[src/rtl/hazard_mode_ctrl.sv]
// Debounced mode selector for the hazard-light sequencer: synchronizes and debounces sw, then commits mode on step ticks.
// Optional one-cycle mode_chg pulse is built when HAZARD_MODE_CHG_PULSE_EN is defined.
module hazard_mode_ctrl #(
    parameter int DEBOUNCE_CYCLES = 4,
    parameter int TICK_DIV        = 8
) (
    input  logic       clk,
    input  logic       reset,
    input  logic [1:0] sw,
    output logic [1:0] mode,
    output logic       tick
`ifdef HAZARD_MODE_CHG_PULSE_EN
    ,
    output logic       mode_chg
`endif
);

    localparam int CW = $clog2(DEBOUNCE_CYCLES);
    localparam int DW = $clog2(TICK_DIV);

    typedef enum logic [1:0] {
        ST_STABLE,
        ST_SETTLE,
        ST_PENDING
    } state_t;

    logic [1:0]    sync1_q;
    logic [1:0]    sync2_q;
    logic [1:0]    sw_map;
    logic [DW-1:0] divcnt_q, divcnt_d;
    logic          tick_q, tick_d;
    state_t        state_q, state_d;
    logic [1:0]    cand_q, cand_d;
    logic [CW-1:0] cnt_q, cnt_d;
    logic [1:0]    pend_q, pend_d;
    logic [1:0]    mode_q, mode_d;

    // The illegal switch code behaves exactly like hazard, so it can never reach mode.
    assign sw_map = (sync2_q == 2'b11) ? 2'b00 : sync2_q;

    always_comb begin
        divcnt_d = (divcnt_q == DW'(TICK_DIV - 1)) ? '0 : divcnt_q + 1'b1;
        tick_d   = (divcnt_d == DW'(TICK_DIV - 1));
    end

    always_comb begin
        state_d = state_q;
        cand_d  = cand_q;
        cnt_d   = cnt_q;
        pend_d  = pend_q;
        mode_d  = mode_q;
        if (sw_map != cand_q) begin
            cand_d  = sw_map;
            cnt_d   = '0;
            pend_d  = 2'b00;
            state_d = ST_SETTLE;
        end else begin
            case (state_q)
                ST_SETTLE: begin
                    if (cnt_q == CW'(DEBOUNCE_CYCLES - 1)) begin
                        if (cand_q != mode_q) begin
                            pend_d  = cand_q;
                            state_d = ST_PENDING;
                        end else begin
                            state_d = ST_STABLE;
                        end
                    end else begin
                        cnt_d = cnt_q + 1'b1;
                    end
                end
                ST_PENDING: begin
                    // Commit only on a step boundary so the sequencer never changes mode mid-step.
                    if (tick_q) begin
                        mode_d  = pend_q;
                        state_d = ST_STABLE;
                    end
                end
                default: ;
            endcase
        end
    end

    always_ff @(posedge clk) begin
        if (reset) begin
            sync1_q  <= 2'b00;
            sync2_q  <= 2'b00;
            divcnt_q <= '0;
            tick_q   <= 1'b0;
            state_q  <= ST_STABLE;
            cand_q   <= 2'b00;
            cnt_q    <= '0;
            pend_q   <= 2'b00;
            mode_q   <= 2'b00;
        end else begin
            sync1_q  <= sw;
            sync2_q  <= sync1_q;
            divcnt_q <= divcnt_d;
            tick_q   <= tick_d;
            state_q  <= state_d;
            cand_q   <= cand_d;
            cnt_q    <= cnt_d;
            pend_q   <= pend_d;
            mode_q   <= mode_d;
        end
    end

    assign mode = mode_q;
    assign tick = tick_q;

`ifdef HAZARD_MODE_CHG_PULSE_EN
    logic mode_chg_q, mode_chg_d;

    assign mode_chg_d = (mode_d != mode_q);

    always_ff @(posedge clk) begin
        if (reset) begin
            mode_chg_q <= 1'b0;
        end else begin
            mode_chg_q <= mode_chg_d;
        end
    end

    assign mode_chg = mode_chg_q;
`endif

endmodule
[config.mk]
export PLATFORM = asap7
export DESIGN_NAME = hazard_mode_ctrl
export DESIGN_NICKNAME = d
export VERILOG_FILES = /design/src/rtl/hazard_mode_ctrl.sv
export SDC_FILE = /design/constraint.sdc
export NUM_CORES = 1
export LEC_CHECK = 0
export BUFFER_PORTS_ARGS = -buffer_cell BUFx2_ASAP7_75t_R
export CAP_MARGIN = 20
export CORE_MARGIN = 0.75
export CORE_UTILIZATION = 45
export CORNER = TC
export CTS_BUF_LIST = BUFx16f_ASAP7_75t_R
export DETAILED_ROUTE_END_ITERATION = 12
export GPL_ROUTABILITY_DRIVEN = 0
export PLACE_DENSITY = 0.7
export SYNTH_ARGS = -nofsm -noshare
export SYNTH_HDL_FRONTEND = slang
export SYNTH_SLANG_ARGS = --single-unit
[constraint.sdc]
# times in ps, capacitances in fF
create_clock -name clk -period 240 [get_ports clk]
set_clock_uncertainty 20 [all_clocks]
set_input_delay 48 -clock clk [delete_from_list [all_inputs] [get_ports clk]]
set_output_delay 48 -clock clk [all_outputs]
set_load 2 [all_outputs]
# ---- After elaboration in Yosys (flattened, before gate mapping)
# Cells that the tools add are included.
dict set report op_classes {
  n_lt_le_gt_ge 0
  n_shift 0
  n_reduce_logical 8
  n_eq_ne 12
  addsub 2
  multipliers 0
  mux 7
  bitwise_logic 2
  div_mod_pow 0
}
# op count
set ops {}
lappend ops {{$reduce_and A3 Y1} 4}
lappend ops {{$mux W2} 4}
lappend ops {{$eq A2 B2 Y1 const B} 3}
lappend ops {{$eq A3 B3 Y1 const B} 2}
lappend ops {{$ne A3 B3 Y1 const B} 2}
lappend ops {{$ne A2 B2 Y1} 2}
lappend ops {{$ne A2 B2 Y1 const B} 2}
lappend ops {{$pmux W2 S2} 1}
lappend ops {{$add A3 B1 Y3 const B} 1}
lappend ops {{$mux W3} 1}
lappend ops {{$reduce_bool A3 Y1} 1}
lappend ops {{$add A2 B1 Y2 const B} 1}
lappend ops {{$eq A2 B1 Y1 const B} 1}
lappend ops {{$not A1 Y1} 2}
lappend ops {{$reduce_and A2 Y1} 1}
lappend ops {{$reduce_bool A2 Y1} 1}
lappend ops {{$reduce_or A2 Y1} 1}
lappend ops {{$mux W1} 1}
dict set report totals {
  n_memories 0
  regBits 18
  inputBits 4
  word_cells 41
  ramBits 0
  output_inout_bits 3
  mem_bits_ro 0
  latch_bits 0
}

# ---- Depth between registers and ports, before layout
# Gate-level depths: netlist of the first run.
dict set report depth {
  ltp_word 5
  mapped_depth 4
  depth_no_buf 4
}

# ---- Least setup slack after synthesis of the first run
# OpenSTA, ideal clock, no wires.
dict set report synth_path {
  kind {flip-flop to flip-flop}
  from {reg sync2_q[1]}
  to {reg cnt_q[0]}
  t_required_ps 199.5
  stages_incl_launch_ff 5
  n_path_buf 0
  slack_ps 7.3
  arrival_ps 192.1
  synth_period_minus_slack_ps 232.7
  setup_time_ps 20.5
  cell_sequence {DFFHQNx1 XOR2x2 OR3x2 NAND3x2 AND4x2}
}
dict set report synth_between {
  elab_chain_len 4
}
# element line_no
set synth_rtl {}
lappend synth_rtl {{start: declaration} 28} ;# logic [1:0] sync2_q;
lappend synth_rtl {{start signal: assignment} 96} ;# sync2_q <= sync1_q;
lappend synth_rtl {{$eq A2 B2 Y1} 39} ;# assign sw_map = (sync2_q == 2'b11) ? 2'b00 : sync2_q;
lappend synth_rtl {{$mux W2 *} 39}
lappend synth_rtl {{$ne A2 B2 Y1 *} 52} ;# if (sw_map != cand_q) begin
lappend synth_rtl {{$reduce_or A2 Y1 (no source line) *} --}
lappend synth_rtl {{end signal: assignment} 101} ;# cnt_q <= cnt_d;
lappend synth_rtl {{end: declaration} 34} ;# logic [CW-1:0] cnt_q, cnt_d;
# Every way passes the cells marked *; elsewhere a longest branch is shown, timed or not.
# A chain may end at the register's enable or synchronous reset.

# ---- Worst setup path after layout of the first run
dict set report layout_path {
  from {reg sync2_q[1]}
  to {reg state_q[1]}
}
dict set report layout_between {
  elab_chain_len 4
}
# element line_no
set layout_rtl {}
lappend layout_rtl {{$eq A2 B2 Y1} 39}
lappend layout_rtl {{$mux W2 *} 39}
lappend layout_rtl {{$ne A2 B2 Y1 *} 52}
lappend layout_rtl {{$reduce_or A2 Y1 (no source line) *} --}
lappend layout_rtl {{end signal: assignment} 99} ;# state_q <= state_d;
lappend layout_rtl {{end: declaration} 32} ;# state_t state_q, state_d;
# Marks and branches as above.

==> impl_metrics.toml, run 1 <==
[outcome]
status = "finished clean"

[final_layout]
drive_gt1_frac = 0.411
fin_util = 0.586
nFillCells = 132
area_delta_synth_final_pct = 25.5
diodes = 0
nets = 95

[yosys]
ys_types = 21
syn_inst = 76
syn-num-nets = 80
syn_avg_cell_area_um2 = 0.148
ys_warn_count = 1
ys_seq_area_frac = 0.465
yosys_register_bits = 18
syn_area_um2 = 11.3

[die]
fp.coreArea_um2 = 24.1
start_util = 0.467
die-area_um2 = 42.3
die_height_um = 6.51
row_count = 18
die-width_um = 6.51
num_io_pins = 7

[cts]
path_clk_slew_ps = 10
cts_buffers = 3
clock_latency_ps = 36
h-tree-depth = 1
postCtsResizedCells = 0
cts_sinks = 18
cts_tree = "built"
cts_hold_buf = 0
clock_path_buffers = 2
cts_setup_buffers = 0
clockRootBuffer = "BUFx16f"

[min_path]
min_path_type = "in -> reg"

[routing]
drt_first_pass_iters = 2
drt_first_iter_violations = 17
drc = 0
antenna_left = 0
wire_per_inst_um = 1.13
vias = 655
drt-total-wl_um = 143
viasPerCell = 5.20

[timing]
whs_ps = 11.7
rsz0062_at_grt = "false"
period_share = 0.961
tns_ps = 0
tightest_slew_ps = 62.0
setup-violations-final = 0
relSlewSlack = 0.806
max_freq_mhz = 4330
fin_crit_ps = 231
hold_viol_final = 0
finalWorstSetupSlack_ps = 9.25
slew_violations = 0

[power]
leakagePower_nw = 12.4
p_sw_frac = 0.196
p_comb_frac = 0.074
p_switching_w = 0.0000467
ir_drop_mv = 9.52
power_frac_clock = 0.515
internal_power_w = 0.000191
power.density_nw_per_um2 = 16800
pwr-share-seq = 0.411

[worst_setup_path]
crit_arrival_ps = 234
cp_data_required_time_ps = 243
worstSetupEndpointType = "register"
path_class = "reg -> reg"
crit_fanout = 4
startpoint_type = "register"

[global_route]
gr-total-overflow = 0
grt_usage = 0.0488
grt_pass1_vias = 665
grt_max_degree = 11
grt_pass1_wl_um = 262

[placed_design]
pre_cts_slack_ps = 4.57
dpl.hpwl_um = 118
portBuffers = 6

[job]
drv_cap = 0
-- cells in the mapped netlist --
cell type	number	area share
AND2x2	8	0.062
AND3x1	4	0.031
AND4x2	2	0.021
AO31x2	2	0.041
AO32x1	1	0.010
AOI211x1	2	0.031
AOI21x1	1	0.010
AOI221x1	2	0.036
BUFx2	1	0.0065
DFFHQNx1	18	0.47
INVx1	13	0.050
NAND3x2	1	0.026
NOR2x1	3	0.023
OA21x2	2	0.018
OAI21x1	3	0.031
OR3x1	3	0.023
OR3x2	1	0.0090
OR4x1	3	0.027
OR4x2	2	0.021
XNOR2x2	2	0.028
XOR2x2	2	0.028
-- through the flow --
step	instances	area, um^2	power (W)
6_report	126	14.2	0.000238
2_1_floorplan	76	11.3	0.000113
4_1_cts	126	14.2	0.000239
3_3_place_gp	122	13.1	0.000117
3_5_place_dp	122	13.1	0.000117
5_1_grt	126	14.2	0.000242
-- layout make-up --
type / instances / area (um^2) / share of cell area
Multi-Input combinational cell: 44 / 5.39 / 0.381
Timing Repair Buffer: 11 / 0.875 / 0.0618
Clock buffer: 3 / 0.962 / 0.0680
Tap cell: 36 / 1.05 / 0.0742
Sequential cell: 18 / 5.25 / 0.371
Clock inverter: 1 / 0.0583 / 0.00412
Inverter: 13 / 0.569 / 0.0402
-- state kept, by name, summed over array words and instances, names as in the netlist --
| register | cells |
|---|---|
| cand_q | 2 |
| cnt_q | 2 |
| divcnt_q | 3 |
| mode | 2 |
| pend_q | 2 |
| state_q | 2 |
| sync1_q | 2 |
| sync2_q | 2 |
| tick | 1 |
-- layout by cell type, fill, tap and decap left out, drive strengths merged --
cell type,n
DFFHQN,18
INV,14
BUF,14
AND2,8
OR4,5
AND3,4
OR3,4
NOR2,3
OAI21,3
XOR2,2
AO31,2
AOI221,2
XNOR2,2
AND4,2
OA21,2
AOI211,2
NAND3,1
AO32,1
AOI21,1
-- critical path, stage by stage (launching register included) --
cell and delay [ps]:
DFFHQNx1 61, XOR2x2 34, OR3x2 46, NAND3x2 19
AND4x2 37
-- path summary, 6_finish.rpt --
check | from | endpoint | slack [ps] | cells after the start
max | sync2_q[1]$_SDFF_PP0_ | state_q[1]$_SDFFE_PP0P_ | 9 | 4
min | sw[1] | sync1_q[1]$_SDFF_PP0_ | 12 | 2
max reg2reg | sync2_q[1]$_SDFF_PP0_ | state_q[1]$_SDFFE_PP0P_ | 9 | 4
min reg2reg | sync1_q[1]$_SDFF_PP0_ | sync2_q[1]$_SDFF_PP0_ | 29 | 1
-- kinds of logic (layout without fill, tap and decap cells) --
logic type / Yosys count / after routing / synth area share
AOI/OAI and AO/OA: 13 / 13 / 0.178
DFF: 18 / 18 / 0.465
buffers and inverters: 14 / 28 / 0.0568
xor gates and xnor gates: 4 / 4 / 0.0568
and+or+nand+nor: 27 / 27 / 0.243
-- metal layers --
metal,global-route usage,routed length (um),part of all wire,up-vias
M1,-,-,-,286
M2,0.0953,59,0.41,349
M3,0.103,73,0.51,15
M4,0.0222,7,0.049,5
M5,0.0167,2,0.014,0
M6,0,0,0,0
M7,0,0,0,-
-- power groups by stage --
stage | logic [W] | registers [W] | clock network (W)
global route | 0.0000187 | 0.0000978 | 0.000126
detailed placement | 0.0000177 | 0.0000995 | 0
global placement | 0.0000176 | 0.0000994 | 0
CTS | 0.0000177 | 0.0000976 | 0.000123
finish | 0.0000176 | 0.0000976 | 0.000123
floorplan | 0.0000137 | 0.0000997 | 0
No activity file was read; power rests on OpenSTA's default activity.
==> run 2, diff against run 1 <==
Settings changed: CORE_UTILIZATION 45 to 57, PLACE_DENSITY 0.7 to 0.83.
==> run 2 against run 1 <==
  * Clock-buffer cell count stayed put
  * Critical path type unchanged
  * Flip-flop and latch count stayed put
  * Sequential share of layout area is 0.54 points higher
  * Non-clock buffer count is 1 lower
  * Critical path depth stayed put
  * Via count is 2.7% higher
  * Clock power hardly changed
  * Worst hold slack better by 0.059 ps
  * Sequential power hardly changed
  * Critical endpoint unchanged
  * Setup slack worse by 1.4 ps
==> impl_metrics.toml, run 2 (synthesis gave the netlist of run 1 again) <==
[final_layout]
diodes = 0
largest_reg_flops = 3
fin_cells = 121
final_cell_mix = "DFFHQNx1 (18), INVx1 (13), AND2x2 (8), BUFx2 (6)"
drive_gt1_frac = 0.404
area_delta_synth_final_pct = 23.6
final_common_cell = "DFFHQNx1"
nets = 94
top_register = "divcnt_q"

[timing]
tightest_slew_ps = 66.2
relSlewSlack = 0.793
hold_viol_final = 0
period_share = 0.967
tns_ps = 0
setup-violations-final = 0
max_freq_mhz = 4310
fin_crit_ps = 232
slew_violations = 0
rsz0062_at_grt = "false"
whs_ps = 11.8

[routing]
drc = 0
drt_first_iter_violations = 4
antenna_left = 0
wire_per_inst_um = 1.27
vias = 673
drt-total-wl_um = 154
drt_first_pass_iters = 2
viasPerCell = 5.56

[placed_design]
portBuffers = 6
dp_cells = 117
dpl.hpwl_um = 123

[worst_setup_path]
worst_r2r_endpoint = "state_q[1]$_SDFFE_PP0P_"
path_cells = "XOR2x2, OR3x2, NAND3x2, AND4x2"
startpoint_type = "register"
crit_buf_inv = 0
crit_fanout = 4
path_class = "reg -> reg"
r2r-start = "sync2_q[1]$_SDFF_PP0_"
crit_path_start = "sync2_q[1]$_SDFF_PP0_"
worstSetupEndpointType = "register"
critPathSlowestCell = "DFFHQNx1"
cp_data_required_time_ps = 243
worst-path-stages = 4
rr_worst_depth = 4
rrSetupSlack_ps = 8
cp_top_family = "simple AND/OR/NAND/NOR gates"
max_stage_delay_ps = 61
crit_end = "state_q[1]$_SDFFE_PP0P_"
crit_arrival_ps = 235

[global_route]
globalRoutem4Util = 0.0283
grt_max_degree = 11
m2_usage = 0.119
m3_usage = 0.132
top_usage_layer = "M3"
grt_usage = 0.0648
grt_pass1_wl_um = 277
grt_pass1_vias = 684
gr-total-overflow = 0

[power]
p_total_w = 0.000238
leakagePower_nw = 12.2
power.density_nw_per_um2 = 17100
ir_drop_mv = 9.60

[die]
row_count = 16
die-area_um2 = 35.4
num_io_pins = 7
die_height_um = 5.95
fp.coreArea_um2 = 19.1
start_util = 0.590
die-width_um = 5.95

[cts]
clockRootBuffer = "BUFx16f"
h-tree-depth = 1
clock_path_buffers = 2
cts_hold_buf = 0
cts_setup_buffers = 0
path_clk_slew_ps = 10
cts_buffers = 3
postCtsResizedCells = 0
clock_latency_ps = 36
cts_sinks = 18
cts_tree = "built"

[job]
drv_cap = 0

[min_path]
min_path_type = "in -> reg"

[outcome]
status = "finished clean"
run 2: cell types whose count changed in the layout (fill, tap and decap cells not counted), sizes merged:
cell	delta
BUF	-1
run 2: report_power, final:
| group | internal [W] | switching (W) | leakage (nW) | total, W |
|---|---|---|---|---|
| Sequential | 0.0000941 | 0.00000356 | 4.00 | 0.0000977 |
| Clock | 0.0000875 | 0.0000355 | 1.59 | 0.000123 |
| Combinational | 0.00000945 | 0.00000827 | 6.61 | 0.0000177 |
run 2: layout make-up:
type	count	area, um^2
Multi-Input combinational cell	44	5.39
Fill cell	95	5.18
Inverter	13	0.569
Tap cell	32	0.933
Sequential cell	18	5.25
Timing Repair Buffer	10	0.787
Clock buffer	3	0.962
Clock inverter	1	0.0583
run 2: layer usage:
layer	vias to the layer above	wire, um	share of wire
M7	-	0	0
M6	0	0	0
M5	0	4	0.026
M4	6	8	0.052
M3	16	80	0.52
M2	367	60	0.39
M1	284	-	-
run 2: how the worst min path moves through the flow:
stage                                from               endpoint  slack, ps  cells past startpoint
global route                        sw[0]  sync1_q[0]$_SDFF_PP0_         12                      2
detailed placement  sync1_q[0]$_SDFF_PP0_  sync2_q[0]$_SDFF_PP0_         30                      1
finish                              sw[0]  sync1_q[0]$_SDFF_PP0_         12                      2
global placement    sync1_q[0]$_SDFF_PP0_  sync2_q[0]$_SDFF_PP0_         30                      1
floorplan           sync1_q[0]$_SDFF_PP0_  sync2_q[0]$_SDFF_PP0_         29                      1
CTS                                 sw[0]  sync1_q[0]$_SDFF_PP0_         12                      2
run 2: per-stage QoR:
stage / util / area, um^2 / worst slack [ps]
6_report: 0.729 / 14.0 / 7.86
5_1_grt: 0.729 / 14.0 / 1.96
4_1_cts: 0.729 / 14.0 / 7.99
3_5_place_dp: 0.676 / 12.9 / 3.57
3_3_place_gp: 0.676 / 12.9 / 6.96
2_1_floorplan: - / 11.3 / 7.33
run 2: worst register-to-register path, delay by kind of cell (launching register included):
family | cells | stage delay, ps
xor gates and xnor gates | 1 | 34
DFF | 1 | 61
and+or+nand+nor | 3 | 104
